File: src/rtl/wb_rr_arbiter.sv
// wb_rr_arbiter
// Round-robin Wishbone arbiter: shares one slave port between NUM_M masters.
// The bus is granted per bus cycle and held while the owner keeps CYC high.
// A watchdog aborts a cycle whose slave never acknowledges.
//
// Ports:
//   clk_i, rst_i          clock (rising edge), asynchronous active-low reset
//   m_*_i                 flattened per-master request buses (master k = slice k)
//   m_dat_o, m_tgd_o      read data / read tag broadcast to all masters
//   m_ack_o, m_err_o      per-master ACK and one-cycle timeout error (owner only)
//   s_*_o                 muxed owner request towards the slave
//   s_dat_i, s_tgd_i,
//   s_ack_i               slave response
//   gnt_o                 registered one-hot grant, zero when idle
module wb_rr_arbiter #(
  parameter int NUM_M   = 4,
  parameter int ADR_W   = 32,
  parameter int DATA_W  = 32,
  parameter int SEL_W   = 4,
  parameter int TAG_W   = 4,
  parameter int TIMEOUT = 255
) (
  input  logic                    clk_i,
  input  logic                    rst_i,
  input  logic [NUM_M-1:0]        m_cyc_i,
  input  logic [NUM_M-1:0]        m_stb_i,
  input  logic [NUM_M-1:0]        m_we_i,
  input  logic [NUM_M*ADR_W-1:0]  m_adr_i,
  input  logic [NUM_M*SEL_W-1:0]  m_sel_i,
  input  logic [NUM_M*DATA_W-1:0] m_dat_i,
  input  logic [NUM_M*TAG_W-1:0]  m_tga_i,
  input  logic [NUM_M*TAG_W-1:0]  m_tgd_i,
  input  logic [NUM_M*TAG_W-1:0]  m_tgc_i,
  output logic [DATA_W-1:0]       m_dat_o,
  output logic [TAG_W-1:0]        m_tgd_o,
  output logic [NUM_M-1:0]        m_ack_o,
  output logic [NUM_M-1:0]        m_err_o,
  output logic                    s_cyc_o,
  output logic                    s_stb_o,
  output logic                    s_we_o,
  output logic [ADR_W-1:0]        s_adr_o,
  output logic [SEL_W-1:0]        s_sel_o,
  output logic [DATA_W-1:0]       s_dat_o,
  output logic [TAG_W-1:0]        s_tga_o,
  output logic [TAG_W-1:0]        s_tgd_o,
  output logic [TAG_W-1:0]        s_tgc_o,
  input  logic [DATA_W-1:0]       s_dat_i,
  input  logic [TAG_W-1:0]        s_tgd_i,
  input  logic                    s_ack_i,
  output logic [NUM_M-1:0]        gnt_o
);

  localparam int IDX_W = (NUM_M > 1) ? $clog2(NUM_M) : 1;

  typedef enum logic [1:0] {IDLE, BUSY, ABORT} state_t;

  state_t           state_q, state_d;
  logic [IDX_W-1:0] owner_q, owner_d;
  logic [IDX_W-1:0] last_q, last_d;
  logic [NUM_M-1:0] gnt_q, gnt_d;
  logic [15:0]      cnt_q, cnt_d;
  logic             err_q, err_d;

  logic [IDX_W-1:0] winner;
  logic             any_req;
  logic             busy;
  logic             own_cyc;
  logic             stall;

  // Round-robin search from last+1 upward with wrap. The loop walks from the
  // farthest candidate to the nearest so the nearest requester is written last.
  always_comb begin
    winner  = last_q;
    any_req = 1'b0;
    for (int i = NUM_M; i >= 1; i--) begin
      if (m_cyc_i[(int'(last_q) + i) % NUM_M]) begin
        winner  = IDX_W'((int'(last_q) + i) % NUM_M);
        any_req = 1'b1;
      end
    end
  end

  // Datapath: owner's request goes to the slave only while BUSY.
  assign busy    = (state_q == BUSY);
  assign own_cyc = m_cyc_i[owner_q];
  assign s_cyc_o = busy & own_cyc;
  assign s_stb_o = s_cyc_o & m_stb_i[owner_q];
  assign s_we_o  = busy & m_we_i[owner_q];
  assign s_adr_o = busy ? m_adr_i[int'(owner_q)*ADR_W  +: ADR_W]  : '0;
  assign s_sel_o = busy ? m_sel_i[int'(owner_q)*SEL_W  +: SEL_W]  : '0;
  assign s_dat_o = busy ? m_dat_i[int'(owner_q)*DATA_W +: DATA_W] : '0;
  assign s_tga_o = busy ? m_tga_i[int'(owner_q)*TAG_W  +: TAG_W]  : '0;
  assign s_tgd_o = busy ? m_tgd_i[int'(owner_q)*TAG_W  +: TAG_W]  : '0;
  assign s_tgc_o = busy ? m_tgc_i[int'(owner_q)*TAG_W  +: TAG_W]  : '0;

  assign m_dat_o = s_dat_i;
  assign m_tgd_o = s_tgd_i;
  // gnt_q is exactly the owner bit while BUSY; s_stb_o is already zero otherwise.
  assign m_ack_o = (s_stb_o & s_ack_i) ? gnt_q : '0;
  assign m_err_o = err_q ? gnt_q : '0;
  assign gnt_o   = gnt_q;

  assign stall = s_stb_o & ~s_ack_i;

  // Next-state logic. The counter defaults to zero, which covers every
  // clear condition (ACK, grant change, not BUSY) in one place.
  always_comb begin
    // NOTE: every variable gets a default first so no path leaves it
    // unassigned; an unassigned path in combinational logic infers a latch.
    state_d = state_q;
    owner_d = owner_q;
    last_d  = last_q;
    gnt_d   = gnt_q;
    cnt_d   = '0;
    err_d   = 1'b0;
    case (state_q)
      IDLE: begin
        if (any_req) begin
          state_d = BUSY;
          owner_d = winner;
          last_d  = winner;
          gnt_d   = NUM_M'(1) << winner;
        end
      end
      BUSY: begin
        if (!own_cyc) begin
          // Owner released: hand over in the same edge (no dead cycle).
          if (any_req) begin
            owner_d = winner;
            last_d  = winner;
            gnt_d   = NUM_M'(1) << winner;
          end else begin
            state_d = IDLE;
            gnt_d   = '0;
          end
        end else if (stall) begin
          if (int'(cnt_q) + 1 == TIMEOUT) begin
            state_d = ABORT;
            err_d   = 1'b1;
          end else begin
            cnt_d = cnt_q + 16'd1;
          end
        end else if (!s_ack_i) begin
          // STB low with CYC held: count frozen, never times out.
          cnt_d = cnt_q;
        end
      end
      ABORT: begin
        if (!own_cyc) begin
          state_d = IDLE;
          gnt_d   = '0;
        end
      end
      default: begin
        state_d = IDLE;
        gnt_d   = '0;
      end
    endcase
  end

  always_ff @(posedge clk_i or negedge rst_i) begin
    if (!rst_i) begin
      state_q <= IDLE;
      owner_q <= '0;
      last_q  <= IDX_W'(NUM_M - 1);
      gnt_q   <= '0;
      cnt_q   <= '0;
      err_q   <= 1'b0;
    end else begin
      // NOTE: non-blocking assignments so every register samples the
      // pre-edge values, independent of statement order.
      state_q <= state_d;
      owner_q <= owner_d;
      last_q  <= last_d;
      gnt_q   <= gnt_d;
      cnt_q   <= cnt_d;
      err_q   <= err_d;
    end
  end

endmodule

File: config.mk
export PLATFORM = ihp-sg13g2
export DESIGN_NAME = wb_rr_arbiter
export DESIGN_NICKNAME = d
export VERILOG_FILES = /design/src/rtl/wb_rr_arbiter.sv
export SDC_FILE = /design/constraint.sdc
export NUM_CORES = 1
export LEC_CHECK = 0
export BUFFER_PORTS_ARGS = -buffer_cell sg13g2_buf_2
export CELL_PAD_IN_SITES_DETAIL_PLACEMENT = 1
export CELL_PAD_IN_SITES_GLOBAL_PLACEMENT = 1
export CORE_ASPECT_RATIO = 0.7
export CORE_UTILIZATION = 28
export CTS_CLUSTER_DIAMETER = 60
export CTS_CLUSTER_SIZE = 6
export DETAILED_ROUTE_END_ITERATION = 12
export PLACE_DENSITY = 0.89
export SLEW_MARGIN = 20
export SYNTH_ARGS = -nofsm -noshare
export SYNTH_HDL_FRONTEND = slang
export SYNTH_SLANG_ARGS = --single-unit
File: constraint.sdc
create_clock -name clk_i -period 3.6 [get_ports clk_i]
set_input_delay 0.72 -clock clk_i [delete_from_list [all_inputs] [get_ports clk_i]]
set_output_delay 0.72 -clock clk_i [all_outputs]
set_load 0.02 [all_outputs]
File: ihp-sg13g2_excerpts/config.mk
# Excerpt of ihp-sg13g2/config.mk
# A value set with ?= is a default, which the design's own settings replace.
export DONT_USE_CELLS += \
sg13g2_lgcp_1 \
sg13g2_sighold \
sg13g2_slgcp_1 \
sg13g2_dfrbp_2
export CORE_MARGIN ?= 17.5
export PLACE_DENSITY ?= 0.65
export MIN_ROUTING_LAYER    ?= Metal2
export MAX_ROUTING_LAYER    ?= Metal5
File: ihp-sg13g2_excerpts/tech.lef
# Excerpt of ihp-sg13g2/lef/sg13g2_tech.lef
LAYER Metal2
  TYPE ROUTING ;
  DIRECTION VERTICAL ;
  PITCH 0.48 ;
  WIDTH 0.20 ;
END Metal2
LAYER Metal3
  TYPE ROUTING ;
  DIRECTION HORIZONTAL ;
  PITCH 0.42 ;
  WIDTH 0.20 ;
END Metal3
LAYER Metal4
  TYPE ROUTING ;
  DIRECTION VERTICAL ;
  PITCH 0.48 ;
  WIDTH 0.20 ;
END Metal4
LAYER Metal5
  TYPE ROUTING ;
  DIRECTION HORIZONTAL ;
  PITCH 0.42 ;
  WIDTH 0.20 ;
END Metal5
# Excerpt of ihp-sg13g2/lef/sg13g2_stdcell.lef
SITE CoreSite
  CLASS CORE ;
  SIZE 0.48 BY 3.78 ;
END CoreSite
File: ihp-sg13g2_excerpts/setRC.tcl
# Excerpt of ihp-sg13g2/setRC.tcl
# kohm/um and pF/um, for estimates until the routed wires are extracted.
set_layer_rc -layer Metal2 -resistance 2.53519E-03 -capacitance 1.69121E-04
set_layer_rc -layer Metal3 -resistance 1.54329E-03 -capacitance 1.82832E-04
set_layer_rc -layer Metal4 -resistance 6.31424E-04 -capacitance 1.66454E-04
set_layer_rc -layer Metal5 -resistance 6.84051E-04 -capacitance 8.57431E-05
set_wire_rc -signal -resistance 2.07259E-03 -capacitance 1.73072E-04
set_wire_rc -clock -resistance 2.48603E-03 -capacitance 1.44812E-04
File: ihp-sg13g2_excerpts/cells.lib
/* An excerpt, not the whole library; the values are those that the flow read. Cells: for some kinds
   of gate, the type with the most total area after synthesis (run 1). Some cells of the worst setup
   path after layout (run 1) are included. Some of that path's arcs have their delay table, with
   only the index points near the path's slews and loads. Of an arc's conditions, only those that
   set its delay on the path are kept. Further tables are examples, with their first few index
   points only. Everything else is left out. */
/* ihp-sg13g2/lib/sg13g2_stdcell_typ_1p20V_25C.lib */
library (sg13g2_stdcell_typ_1p20V_25C) {
  delay_model : table_lookup;
  capacitive_load_unit (1,pf);
  leakage_power_unit : "1pW";
  time_unit : "1ns";
  voltage_unit : "1V";
  nom_temperature : 25;
  nom_voltage : 1.2;
  operating_conditions (sg13g2_stdcell_typ_1p20V_25C) {
    process : 1;
    temperature : 25;
    voltage : 1.2;
  }
  power_lut_template (POWER_7x7ds1) {
    variable_1 : input_transition_time;
    variable_2 : total_output_net_capacitance;
  }
  lu_table_template (TIMING_DELAY_7x7ds1) {
    variable_1 : input_net_transition;
    variable_2 : total_output_net_capacitance;
  }
  power_lut_template (passive_POWER_7x1ds1) {
    variable_1 : input_transition_time;
  }
  cell (sg13g2_a21oi_1) {
    area : 9.072;
    cell_leakage_power : 114.477;
    pin (Y) {
      direction : "output";
      function : "!((A1*A2)+B1)";
    }
    pin (A1) {
      direction : "input";
      capacitance : 0.00301392;
      rise_capacitance : 0.00298592;
      fall_capacitance : 0.00304192;
    }
    pin (A2) {
      direction : "input";
      capacitance : 0.00304949;
      rise_capacitance : 0.00309582;
      fall_capacitance : 0.00300316;
    }
    pin (B1) {
      direction : "input";
      capacitance : 0.00287829;
      rise_capacitance : 0.0029488;
      fall_capacitance : 0.00280779;
    }
  }
  cell (sg13g2_and2_1) {
    area : 9.072;
    cell_leakage_power : 137.61;
    pin (X) {
      direction : "output";
      function : "(A*B)";
      timing () {
        related_pin : "B";
        timing_sense : positive_unate;
        timing_type : combinational;
        cell_fall (TIMING_DELAY_7x7ds1) {
          index_1 ("0.0186, 0.0966");
          index_2 ("0.001, 0.0234");
          values ( \
            "0.0614448, 0.117965", \
            "0.0973659, 0.155017" \
          );
        }
      }
    }
    pin (A) {
      direction : "input";
      capacitance : 0.00254256;
      rise_capacitance : 0.00254437;
      fall_capacitance : 0.00254074;
    }
    pin (B) {
      direction : "input";
      capacitance : 0.00253612;
      rise_capacitance : 0.0025895;
      fall_capacitance : 0.00248274;
    }
  }
  cell (sg13g2_buf_1) {
    area : 7.2576;
    cell_leakage_power : 110.317;
    pin (X) {
      direction : "output";
      function : "A";
      timing () {
        related_pin : "A";
        timing_sense : positive_unate;
        timing_type : combinational;
        cell_rise (TIMING_DELAY_7x7ds1) {
          index_1 ("0.0966, 0.174, 0.3294");
          index_2 ("0.0648, 0.108");
          values ( \
            "0.26469, 0.385024", \
            "0.286279, 0.406452", \
            "0.317797, 0.437829" \
          );
        }
      }
    }
    pin (A) {
      direction : "input";
      capacitance : 0.00226339;
      rise_capacitance : 0.00229273;
      fall_capacitance : 0.00223405;
    }
  }
  cell (sg13g2_buf_2) {
    area : 9.072;
    pin (X) {
      direction : "output";
      function : "A";
      timing () {
        related_pin : "A";
        timing_sense : positive_unate;
        timing_type : combinational;
        cell_rise (TIMING_DELAY_7x7ds1) {
          index_1 ("0.0186, 0.0966, 0.174, 0.3294");
          index_2 ("0.001, 0.0468, 0.078");
          values ( \
            "0.0560683, 0.126202, 0.169967", \
            "0.0935084, 0.164723, 0.20844", \
            "0.117733, 0.190429, 0.234213", \
            "0.152792, 0.229717, 0.272788" \
          );
        }
        cell_fall (TIMING_DELAY_7x7ds1) {
          index_1 ("0.0186, 0.0966, 0.174");
          index_2 ("0.001, 0.0468");
          values ( \
            "0.0610477, 0.122568", \
            "0.0973287, 0.160149", \
            "0.121182, 0.185907" \
          );
        }
      }
    }
    pin (A) {
      direction : "input";
      capacitance : 0.00261926;
      rise_capacitance : 0.002663;
      fall_capacitance : 0.00257552;
    }
  }
  cell (sg13g2_dfrbpq_1) {
    area : 48.9888;
    cell_leakage_power : 510.516;
    pin (Q) {
      direction : "output";
      function : "IQ";
      timing () {
        related_pin : "CLK";
        timing_sense : non_unate;
        timing_type : rising_edge;
        cell_rise (TIMING_DELAY_7x7ds1) {
          index_1 ("0.0186, 0.0966");
          index_2 ("0.039, 0.0648");
          values ( \
            "0.264872, 0.336742", \
            "0.303134, 0.374646" \
          );
        }
      }
    }
    pin (CLK) {
      direction : "input";
      capacitance : 0.00276968;
      rise_capacitance : 0.00296935;
      fall_capacitance : 0.00253673;
      internal_power () {
        rise_power (passive_POWER_7x1ds1) {
          index_1 ("0.0186, 0.0966, 0.174");
          values ( \
            "0.0110468, 0.0106605, 0.0106869" \
          );
        }
      }
    }
    pin (D) {
      direction : "input";
      capacitance : 0.00141962;
      rise_capacitance : 0.00140953;
      fall_capacitance : 0.00142972;
    }
    pin (RESET_B) {
      direction : "input";
      capacitance : 0.00508666;
      rise_capacitance : 0.00509659;
      fall_capacitance : 0.00507838;
    }
    ff (IQ,IQN) {
      clear : "RESET_B'";
      clocked_on : "CLK";
      next_state : "D";
    }
  }
  cell (sg13g2_mux4_1) {
    area : 38.1024;
    cell_leakage_power : 464.975;
    pin (X) {
      direction : "output";
      function : "(A0*(!S0*!S1))+(A1*(S0*!S1))+(A2*(!S0*S1))+(A3*(S0*S1))";
      timing () {
        related_pin : "S0";
        timing_sense : negative_unate;
        timing_type : combinational;
        when : "(A2 * !A3 * S1)";
        cell_fall (TIMING_DELAY_7x7ds1) {
          index_1 ("0.3294, 0.6408");
          index_2 ("0.001, 0.0234");
          values ( \
            "0.296848, 0.377372", \
            "0.352369, 0.433161" \
          );
        }
      }
      internal_power () {
        related_pin : "S1";
        rise_power (POWER_7x7ds1) {
          index_1 ("0.0186, 0.0966");
          index_2 ("0.001, 0.0234");
          values ( \
            "0.00743647, 0.00773567", \
            "0.00772987, 0.00809227" \
          );
        }
      }
    }
    pin (A0) {
      direction : "input";
      capacitance : 0.0027824;
      rise_capacitance : 0.00282588;
      fall_capacitance : 0.00273892;
    }
    pin (A1) {
      direction : "input";
      capacitance : 0.00275974;
      rise_capacitance : 0.00280055;
      fall_capacitance : 0.00271894;
    }
    pin (A2) {
      direction : "input";
      capacitance : 0.00278105;
      rise_capacitance : 0.0028228;
      fall_capacitance : 0.0027393;
    }
    pin (A3) {
      direction : "input";
      capacitance : 0.00284281;
      rise_capacitance : 0.00288339;
      fall_capacitance : 0.00280222;
    }
    pin (S0) {
      direction : "input";
      capacitance : 0.00824878;
      rise_capacitance : 0.00983066;
      fall_capacitance : 0.0066669;
    }
    pin (S1) {
      direction : "input";
      capacitance : 0.00501805;
      rise_capacitance : 0.0050733;
      fall_capacitance : 0.0049628;
    }
  }
}
The excerpt's cells in the synthesized netlist (run 1)
{ "synth_cells_by_type": {"columns": ["cell_type", "count", "area_um2"], "rows": [
  ["mux4_1", 83, 3162.5],
  ["dfrbpq_1", 27, 1322.7],
  ["and2_1", 92, 834.6],
  ["buf_1", 55, 399.2],
  ["a21oi_1", 15, 136.1],
  ["buf_2", 12, 108.9],
  ["types not in the excerpt (26)", 114, 1175.7],
  ["total", 398, 7139.6]
]} }

Worst setup path after layout (run 1), arc by arc
With extracted wires. A load is pins plus wire; the timer also models wire resistance, so a delay can differ from the table's value at that load.
{ "layout_path_start": {"path_type": "register -> output", "launch_clk_at_ns": 0.1438} }
{ "layout_arcs": {"columns": ["cell_type", "arc", "edges", "input_wire_delay_ns", "in_slew_ns", "fanout", "load_cap_pF", "cell_delay_ns", "out_arrival_ns"], "rows": [
  ["dfrbpq_1", "CLK -> Q", "rise -> rise", 0.0000, 0.0302, 8, 0.0615, 0.3327, 0.4765],
  ["buf_2", "A -> X", "rise -> rise", 0.0010, 0.2530, 8, 0.0668, 0.2371, 0.7146],
  ["buf_2", "A -> X", "rise -> rise", 0.0020, 0.1436, 8, 0.0607, 0.1987, 0.9153],
  ["buf_1", "A -> X", "rise -> rise", 0.0020, 0.1307, 8, 0.0945, 0.3560, 1.2733],
  ["mux4_1", "S0 -> X", "rise -> fall", 0.0009, 0.3869, 1, 0.0059, 0.3248, 1.5991],
  ["and2_1", "B -> X", "fall -> fall", 0.0001, 0.0531, 1, 0.0038, 0.0844, 1.6836],
  ["buf_2", "A -> X", "fall -> fall", 0.0000, 0.0252, 1, 0.0241, 0.0950, 1.7786]
]} }
{ "layout_capture": {"arrival_time_ns": 1.7789, "required_time_ns": 2.8800, "setup_slack_ns": 1.1011} }

==> results of run 1 <==
worst max-delay path by stage:
stage / start / to
finish: owner_q[0]$_DFFE_PN0P_ / s_adr_o[6]
global route: owner_q[0]$_DFFE_PN0P_ / s_adr_o[9]
CTS: owner_q[0]$_DFFE_PN0P_ / s_adr_o[10]
detailed placement: owner_q[0]$_DFFE_PN0P_ / s_adr_o[10]
global placement: owner_q[0]$_DFFE_PN0P_ / s_adr_o[6]
floorplan: m_stb_i[2] / m_ack_o[0]
where the power goes:
part           internal (uW)  switching, uW
registers                467           48.1
logic                   1440           1190
clock network            103           72.9
total                   2010           1310
final cells by class:
| cell class | count | area share |
|---|---|---|
| multi-input cells | 289 | 0.4720 |
| repair buffers | 479 | 0.3908 |
| flip-flops and latches | 27 | 0.1213 |
| clock buffers | 5 | 0.01082 |
| inverters | 9 | 0.004494 |
| clock inverters | 1 | 0.0004993 |
stage by stage:
stage	power, uW	utilization	cells	area (um^2)	setup WS [ps]
detailed placement	3145	0.4401	804	10780	1268
CTS	3326	0.4451	810	10900	1095
global placement	3109	0.4401	804	10780	1294
floorplan	2357	-	398	7140	1389
finish	3318	0.4451	810	10900	1101
global route	3479	0.4451	810	10900	989.0
per-layer routing:
metal   share of wire  track usage
Metal4          0.024     0.002320
Metal2           0.55       0.3169
Metal5              0            0
Metal3           0.43       0.1918
worst register-to-register path: stages, from the launching register on:
cell and delay [ps]:
dfrbpq_1 370, buf_1 230, buf_1 200, mux2_1 210, o21ai_1 420, a22oi_1 190, a21oi_1 100
state kept, by name, summed over array words and instances (netlist names):
signal	count
err_q	1
last_q	2
owner_q	2
state_q	2
gnt_o	4
cnt_q	16
cells by family after synthesis:
group,synth area share
XOR/XNOR,0.01626
AND/OR/NAND/NOR,0.2196
multiplexers,0.4455
AO/OA/AOI/OAI,0.03939
buffers and inverters,0.09403
flip-flops,0.1853
cell usage after synthesis, drive strengths merged (5+ instances only):
| cell | instances | area (um^2) |
|---|---|---|
| buf | 73 | 622.3 |
| nand2 | 17 | 134.3 |
| nor3 | 8 | 79.83 |
| and2 | 92 | 834.6 |
| mux4 | 83 | 3162 |
| nand3 | 10 | 90.72 |
| a21oi | 15 | 136.1 |
| o21ai | 6 | 54.43 |
| xnor2 | 6 | 87.09 |
| and4 | 5 | 72.58 |
| dfrbpq | 27 | 1323 |
| inv | 9 | 48.99 |
| nand2b | 6 | 54.43 |
| nor2 | 13 | 94.35 |
| nor2b | 5 | 45.36 |
==> results by group, run 1 <==
Floorplanning
  – Chip width: 225.9 um
  – Starting Density: 0.2915
  – N_taps: 0
  – Die area: 38080 um^2
  – Core box area: 24490 um^2
  – FP Rows: 34
  – Die Span Y: 168.6 um
  – Io pins: 502

Route
  – WL Metal3: 15.92 mm
  – Final wirelength: 37.10 mm
  – Metal2 wire length: 20.29 mm
  – DR WL/cell: 45.81 um
  – Number of remaining DRC errors: 0
  – Antenna viol nets, final: 0
  – DR vias/cell: 6.091
  – Initial DRT Pass Iterations: 4
  – Via count: 4934
  – Wire length on Metal4: 897 um
  – Starting DRT DRC Count: 371

Yosys
  – Synth warn: 1
  – Mapped cell area: 7140 um^2
  – Net Count, Synth: 769
  – Distinct cells, synth: 32
  – Synth Register Bits: 27
  – Main flop type after synthesis: dfrbpq_1
  – Mapped Cells: 398
  – Synth Area per Inst: 17.94 um^2
  – Sequential-to-total area share from yosys stat: 0.1853

Critical path
  – CP Capture Type: output pin
  – Critical-path top delay cell: buf_1
  – R2R Path End: cnt_q[1]$_DFFE_PN0P_
  – Crit path max-delay family: buffers and inverters
  – Startpoint Class: flop
  – Count of buffer and inverter cells on the critical path: 4
  – R2R Setup Slk: 1740 ps
  – CP Max Fanout: 8
  – Worst r2r src: owner_q[1]$_DFFE_PN0P_
  – Critical path's largest stage delay: 360 ps
  – WP depth: 6
  – Worst Path Arrival: 1780 ps
  – Crit-path cells: buf_2 > buf_2 > buf_1 > mux4_1 > and2_1 > buf_2
  – R2R cell count: 6
  – Critical Path RT: 2880 ps
  – Most used cell, CP: buf_2
  – Critical Setup Path Class: flop to output pin

Worst hold path
  – Hold Path End: gnt_o[1]$_DFFE_PN0P_
  – HP Class: flop to flop
  – Hold_sp: gnt_o[1]$_DFFE_PN0P_
  – Hold path depth: 2

Clock tree
  – Post-CTS Setup Inserts: 0
  – Worst-path clk slew: 30 ps
  – Insertion delay to the later sink of the worst-skew pair: 140 ps
  – CTS tree: built
  – Clock sinks: 27
  – Root buf cell: buf_8
  – CTS Buf Count: 5
  – Post-cts gate resize count: 0
  – CTS max path bufs: 2
  – CTS H-Tree Depth: 2
  – Hold Buf Count CTS: 0

Global route
  – Vias in the first global route: 5482
  – First-pass GRT wire length: 50.64 mm
  – Initial antenna violation count: 0
  – GRT Overall Usage: 0.1242
  – Largest net degree at the start of global routing: 9
  – GRT overflow: 0

STA
  – RSZ-0062 raised after global routing: no
  – Fin. max-slew vios: 0
  – Final-report hold violation count: 0
  – Rel. slew slack: 0.7911
  – Worst-Margin Slew: 523.7 ps
  – Pins over their fanout limit: 0
  – Min Tclk post-route: 2499 ps
  – Setup Skew: 2.843 ps
  – Fmax: 0.4002 GHz
  – Worst hold slack: 311.9 ps
  – Total Neg Setup Slack: 0 ps
  – Final setup fails: 0
  – Crit share post-route: 0.6941

Layout
  – Final-layout fill cell count: 1795
  – Footprint of the multi-input gates: 5146 um^2
  – Share of cells above drive strength 1: 0.5469
  – Layout overhead on the synthesized area: 52.68%
  – Final net count: 1182
  – Ant diodes: 0
  – Most common cell after layout, fill and taps aside: buf_2
  – Storage cell area: 1323 um^2
  – Most frequent cells in the layout: 432 x buf_2, 92 x and2_1, 83 x mux4_1

Pwr
  – Leakage: 0.8425 uW
  – Power per cell area: 304.4 nW/um^2
  – VDD IR max: 2930 uV

Placed design
  – Placer congestion estimate: 0.6468
  – Post-DP HPWL: 33.90 mm
  – PortBufs: 429

Outcome
  – Status: complete, no violations

Run
  – Max-cap check violation count: 0
Power figures use the tool's default switching activity.
==> run 2, diff against run 1 <==
--- a/config.mk
+++ b/config.mk
@@ -9,11 +9,11 @@
 export CELL_PAD_IN_SITES_DETAIL_PLACEMENT = 1
 export CELL_PAD_IN_SITES_GLOBAL_PLACEMENT = 1
 export CORE_ASPECT_RATIO = 0.7
-export CORE_UTILIZATION = 28
+export CORE_UTILIZATION = 26
 export CTS_CLUSTER_DIAMETER = 60
 export CTS_CLUSTER_SIZE = 6
 export DETAILED_ROUTE_END_ITERATION = 12
-export PLACE_DENSITY = 0.89
+export PLACE_DENSITY = 0.84
 export SLEW_MARGIN = 20
 export SYNTH_ARGS = -nofsm -noshare
 export SYNTH_HDL_FRONTEND = slang
==> constraint.sdc (replaced) <==
create_clock -name clk_i -period 2.4 [get_ports clk_i]
set_input_delay 0.48 -clock clk_i [delete_from_list [all_inputs] [get_ports clk_i]]
set_output_delay 0.48 -clock clk_i [all_outputs]
set_load 0.02 [all_outputs]
==> results by group, run 2 (synthesized netlist as in run 1, its figures left out) <==
Global route
  – GRT Overall Usage: 0.1069 (-0.01734)
  – Initial antenna violation count: 0 (unchanged)
  – Routing usage on Metal4: 0.002253 (-0.00006748)
  – Metal2 usage: 0.2582 (-0.05862)
  – GR Util Metal3: 0.1754 (-0.01634)
  – Grt peak-use layer: Metal2
  – Largest net degree at the start of global routing: 9 (unchanged)
  – Vias in the first global route: 5284 (-3.6%)
  – GRT overflow: 0 (unchanged)
  – First-pass GRT wire length: 47.21 mm (-6.8%)

Pwr
  – Power per cell area: 450.6 nW/um^2 (+48%)
  – VDD IR max: 4948 uV (+69%)
  – Pwr Total: 4929 uW (+49%)
  – Leakage: 0.9941 uW (+18%)

STA
  – Fmax: 0.4941 GHz
  – Fin. max-slew vios: 0 (unchanged)
  – Min Tclk post-route: 2024 ps
  – Total Neg Setup Slack: 0 ps (unchanged)
  – Setup Skew: 3.157 ps (+0.3132 ps)
  – Worst hold slack: 308.1 ps (-3.780 ps)
  – Final-report hold violation count: 0 (unchanged)
  – RSZ-0062 raised after global routing: no
  – Crit share post-route: 0.8433
  – Final setup fails: 0 (unchanged)
  – Pins over their fanout limit: 0 (unchanged)
  – Worst-Margin Slew: 462.8 ps (-60.90 ps)
  – Rel. slew slack: 0.8154 (+0.02429)

Clock tree
  – Post-CTS Setup Inserts: 0 (unchanged)
  – Root buf cell: buf_8
  – Clock sinks: 27 (unchanged)
  – CTS tree: built
  – CTS Buf Count: 5 (unchanged)
  – Hold Buf Count CTS: 0 (unchanged)
  – CTS max path bufs: 2 (unchanged)
  – Post-cts gate resize count: 0 (unchanged)
  – Worst-path clk slew: 30 ps (about the same)
  – CTS H-Tree Depth: 2 (unchanged)
  – Insertion delay to the later sink of the worst-skew pair: 150 ps (about the same)

Layout
  – Final-layout fill cell count: 1968 (+9.6%)
  – Largest register by flop count: cnt_q
  – Max FFs per register: 16 (unchanged)
  – Layout overhead on the synthesized area: 53.19%
  – Most common cell after layout, fill and taps aside: buf_2
  – Ant diodes: 0 (unchanged)
  – Final net count: 1185 (+0.25%)
  – Most frequent cells in the layout: 436 x buf_2, 92 x and2_1, 83 x mux4_1
  – Final instance area: 10940 um^2 (+0.33%)
  – Post-Layout Cell Count: 813 (+0.37%)
  – Share of cells above drive strength 1: 0.5510 (+0.004132)

Critical path
  – CP Max Fanout: 8 (unchanged)
  – R2R cell count: 7 (+1)
  – Critical Path RT: 1920 ps (-960 ps)
  – CP Capture Type: output pin
  – Worst Path Arrival: 1540 ps (-240 ps)
  – Critical Setup Path Class: flop to output pin
  – Startpoint Class: flop

Placed design
  – PortBufs: 429 (unchanged)
  – Placer congestion estimate: 0.6414 (-0.83%)
  – Post-DP HPWL: 31.58 mm (-6.9%)
  – Placed Cells: 807 (+0.37%)
  – Dpl cell area: 10810 um^2 (+0.34%)

Route
  – Antenna viol nets, final: 0 (unchanged)
  – DR WL/cell: 42.52 um (-7.2%)
  – DR vias/cell: 5.838 (-4.2%)
  – Initial DRT Pass Iterations: 4 (unchanged)
  – Via count: 4746 (-3.8%)
  – Starting DRT DRC Count: 340 (-8.4%)
  – Final wirelength: 34.57 mm (-6.8%)
  – Number of remaining DRC errors: 0 (unchanged)

Floorplanning
  – N_taps: 0 (unchanged)
  – Chip width: 233.1 um (+3.2%)
  – Die Span Y: 173.6 um (+3.0%)
  – Core box area: 26910 um^2 (+9.9%)
  – Starting Density: 0.2653 (-0.02622)
  – Die area: 40470 um^2 (+6.3%)
  – Io pins: 502 (unchanged)
  – FP Rows: 36 (+5.9%)

Outcome
  – Status: complete, no violations

Worst hold path
  – HP Class: flop to flop
  – Hold path depth: 2 (unchanged)

Run
  – Max-cap check violation count: 0 (unchanged)
## run 2: final cells by class
class                   instances  area, um^2  area share
inverters                       9       48.99    0.004479
flip-flops and latches         27        1323      0.1209
repair buffers                482        4297      0.3928
clock inverters                 1       5.443   0.0004977
clock buffers                   5       117.9     0.01078
multi-input cells             289        5146      0.4705
## run 2: final timing paths
| path | slack, ps | start | to |
|---|---|---|---|
| hold reg to reg | 310 | gnt_o[1]$_DFFE_PN0P_ | gnt_o[1]$_DFFE_PN0P_ |
| setup reg to reg | 740 | owner_q[1]$_DFFE_PN0P_ | cnt_q[1]$_DFFE_PN0P_ |
| setup / recovery | 380 | owner_q[0]$_DFFE_PN0P_ | s_dat_o[31] |
| max in group asynchronous | 1300 | rst_i | last_q[0]$_DFFE_PN1P_ |
| min in group asynchronous | 580 | rst_i | cnt_q[13]$_DFFE_PN0P_ |
| hold / removal | 310 | gnt_o[1]$_DFFE_PN0P_ | gnt_o[1]$_DFFE_PN0P_ |
## run 2: layer usage
metal   wire length, um  share of wire
Metal5               15        0.00043
Metal2            18260           0.53
Metal3            15860           0.46
Metal4              426          0.012
## run 2: power by group
| group | total [uW] | internal [uW] | switching (uW) |
|---|---|---|---|
| sequential | 759 | 700 | 59.3 |
| clock | 269 | 155 | 113 |
| combinational | 3900 | 2170 | 1730 |
## run 2: through the flow
stage / worst slack [ps] / utilization
6_report: 376.1 / 0.4064
5_1_grt: 286.3 / 0.4064
4_1_cts: 353.0 / 0.4064
2_1_floorplan: 669.3 / -
3_3_place_gp: 567.3 / 0.4018
3_5_place_dp: 526.7 / 0.4018
## run 2: critical path, stage by stage (launching register included)
cell and delay, ps:
dfrbpq_1 300, buf_2 220, buf_1 300, mux4_1 330
and2_1 130, buf_2 110
==> run 3, diff against run 2 <==
--- a/config.mk
+++ b/config.mk
@@ -9,11 +9,11 @@
 export CELL_PAD_IN_SITES_DETAIL_PLACEMENT = 1
 export CELL_PAD_IN_SITES_GLOBAL_PLACEMENT = 1
 export CORE_ASPECT_RATIO = 0.7
-export CORE_UTILIZATION = 26
+export CORE_UTILIZATION = 24
 export CTS_CLUSTER_DIAMETER = 60
 export CTS_CLUSTER_SIZE = 6
 export DETAILED_ROUTE_END_ITERATION = 12
-export PLACE_DENSITY = 0.84
+export PLACE_DENSITY = 0.81
 export SLEW_MARGIN = 20
 export SYNTH_ARGS = -nofsm -noshare
 export SYNTH_HDL_FRONTEND = slang
==> constraint.sdc (replaced) <==
create_clock -name clk_i -period 1.82 [get_ports clk_i]
set_input_delay 0.364 -clock clk_i [delete_from_list [all_inputs] [get_ports clk_i]]
set_output_delay 0.364 -clock clk_i [all_outputs]
set_load 0.02 [all_outputs]
==> results by group, run 3 (synthesized netlist as in run 1, its figures left out) <==
Outcome
  – Status: complete, no violations

Layout
  – Max FFs per register: 16 (unchanged)
  – Most frequent cells in the layout: 443 x buf_2, 92 x and2_1, 83 x mux4_1
  – Layout overhead on the synthesized area: 54.56%
  – Final net count: 1191 (+0.51%)
  – Most common cell after layout, fill and taps aside: buf_2
  – Share of cells above drive strength 1: 0.5617 (+0.01062)
  – Ant diodes: 0 (unchanged)
  – Largest register by flop count: cnt_q

Route
  – DR WL/cell: 42.20 um (-0.74%)
  – DR vias/cell: 5.788 (-0.86%)
  – Wire length on Metal4: 597 um (+40%)
  – Via count: 4740 (-0.13%)
  – Metal2 wire length: 17.85 mm (-2.2%)
  – WL Metal3: 16.11 mm (+1.6%)
  – Final wirelength: 34.56 mm (about the same)
  – Initial DRT Pass Iterations: 4 (unchanged)
  – Starting DRT DRC Count: 215 (-37%)
  – Number of remaining DRC errors: 0 (unchanged)
  – Antenna viol nets, final: 0 (unchanged)

Global route
  – Routing usage on Metal4: 0.0004164 (-0.001837)
  – GRT overflow: 0 (unchanged)
  – Largest net degree at the start of global routing: 9 (unchanged)
  – Initial antenna violation count: 0 (unchanged)
  – Vias in the first global route: 5291 (+0.13%)
  – First-pass GRT wire length: 47.30 mm (+0.20%)
  – Metal2 usage: 0.2452 (-0.01300)
  – GRT Overall Usage: 0.1016 (-0.005257)
  – Grt peak-use layer: Metal2
  – GR Util Metal3: 0.1693 (-0.006130)

Floorplanning
  – Starting Density: 0.2485 (-0.01682)
  – Die area: 43240 um^2 (+6.8%)
  – FP Rows: 37 (+2.8%)
  – Die Span Y: 179.3 um (+3.3%)
  – Io pins: 502 (unchanged)
  – Core box area: 28730 um^2 (+6.8%)
  – Chip width: 241.2 um (+3.5%)
  – N_taps: 0 (unchanged)

STA
  – Rel. slew slack: 0.8184 (+0.002996)
  – Min Tclk post-route: 1705 ps
  – Pins over their fanout limit: 0 (unchanged)
  – Total Neg Setup Slack: 0 ps (unchanged)
  – Final-report hold violation count: 0 (unchanged)
  – RSZ-0062 raised after global routing: no
  – Crit share post-route: 0.9368
  – Setup Skew: 3.595 ps (+0.4382 ps)
  – Fmax: 0.5865 GHz
  – Worst-Margin Slew: 455.3 ps (-7.511 ps)
  – Fin. max-slew vios: 0 (unchanged)
  – Final setup fails: 0 (unchanged)

Clock tree
  – Clock sinks: 27 (unchanged)
  – Post-CTS Setup Inserts: 0 (unchanged)
  – CTS H-Tree Depth: 2 (unchanged)
  – Worst-path clk slew: 30 ps (about the same)
  – Root buf cell: buf_8
  – CTS Buf Count: 5 (unchanged)
  – Insertion delay to the later sink of the worst-skew pair: 140 ps (about the same)
  – CTS max path bufs: 2 (unchanged)
  – CTS tree: built

Pwr
  – Power per cell area: 589.4 nW/um^2 (+31%)
  – Leakage: 1.111 uW (+12%)
  – VDD IR max: 6560 uV (+33%)
  – Pwr Total: 6504 uW (+32%)

Critical path
  – Worst Path Arrival: 1340 ps (-200 ps)
  – CP Capture Type: output pin
  – CP Max Fanout: 8 (unchanged)
  – Critical Setup Path Class: flop to output pin
  – Critical Path RT: 1460 ps (-460 ps)
  – Startpoint Class: flop

Placed design
  – PortBufs: 429 (unchanged)
  – Placer congestion estimate: 0.6410 (about the same)
  – Post-DP HPWL: 31.46 mm (-0.36%)

Worst hold path
  – HP Class: flop to flop

Run
  – Max-cap check violation count: 0 (unchanged)
run 3: cell types whose count changed in the layout (fill, tap and decap cells not counted), sizes merged:
cell	previous run	this run
buf	487	493
run 3: area by class of cell:
| type | instances | area [um^2] |
|---|---|---|
| multi-input cells | 289 | 5149 |
| flip-flops and latches | 27 | 1323 |
| repair buffers | 488 | 4391 |
| fillers | 2099 | 17700 |
| clock buffers | 5 | 117.9 |
| inverters | 9 | 48.99 |
| clock inverters | 1 | 5.443 |
run 3: final timing paths:
check	depth (start not counted)	endpoint	startpoint	slack [ps]
setup / recovery	5	s_adr_o[18]	owner_q[0]$_DFFE_PN0P_	120
hold / removal	2	gnt_o[0]$_DFFE_PN0P_	gnt_o[0]$_DFFE_PN0P_	320
setup reg to reg	7	cnt_q[1]$_DFFE_PN0P_	owner_q[1]$_DFFE_PN0P_	380
hold reg to reg	2	gnt_o[0]$_DFFE_PN0P_	gnt_o[0]$_DFFE_PN0P_	320
max in group asynchronous	3	gnt_o[1]$_DFFE_PN0P_	rst_i	920
min in group asynchronous	1	cnt_q[13]$_DFFE_PN0P_	rst_i	470
run 3: metrics by stage:
| step | utilization | cells | setup slack (ps) | cell area [um^2] | hold slack (ps) |
|---|---|---|---|---|---|
| after floorplan | - | 398 | 321.3 | 7140 | 283.2 |
| after global placement | 0.3792 | 812 | 220.7 | 10900 | 317.8 |
| after detailed placement | 0.3795 | 813 | 190.1 | 10900 | 319.4 |
| after CTS | 0.3837 | 819 | 19.69 | 11030 | 328.7 |
| after global routing | 0.3841 | 819 | 1.829 | 11040 | 337.6 |
| final | 0.3841 | 819 | 115.1 | 11040 | 324.3 |
run 3: power by group:
part	internal (uW)	switching (uW)
registers	923	73.6
clock network	205	149
logic	2890	2260
run 3: worst max-delay path, stage by stage (launching register included):
cell and delay, ps:
dfrbpq_1 240, buf_2 180, buf_1 280, mux4_1 310
and2_1 90, buf_2 100
run 3: per-layer routing:
| metal | part of all wire | vias to the layer above |
|---|---|---|
| Metal2 | 0.52 | 2246 |
| Metal5 | 0 | - |
| Metal1 | - | 2401 |
| Metal4 | 0.017 | 0 |
| Metal3 | 0.47 | 93 |
run 3: what timing repair did:
item | CTS | global route
setup endpoints to repair | 0 | 8
gates resized for setup | 0 | 2
hold buffers | 0 | 0
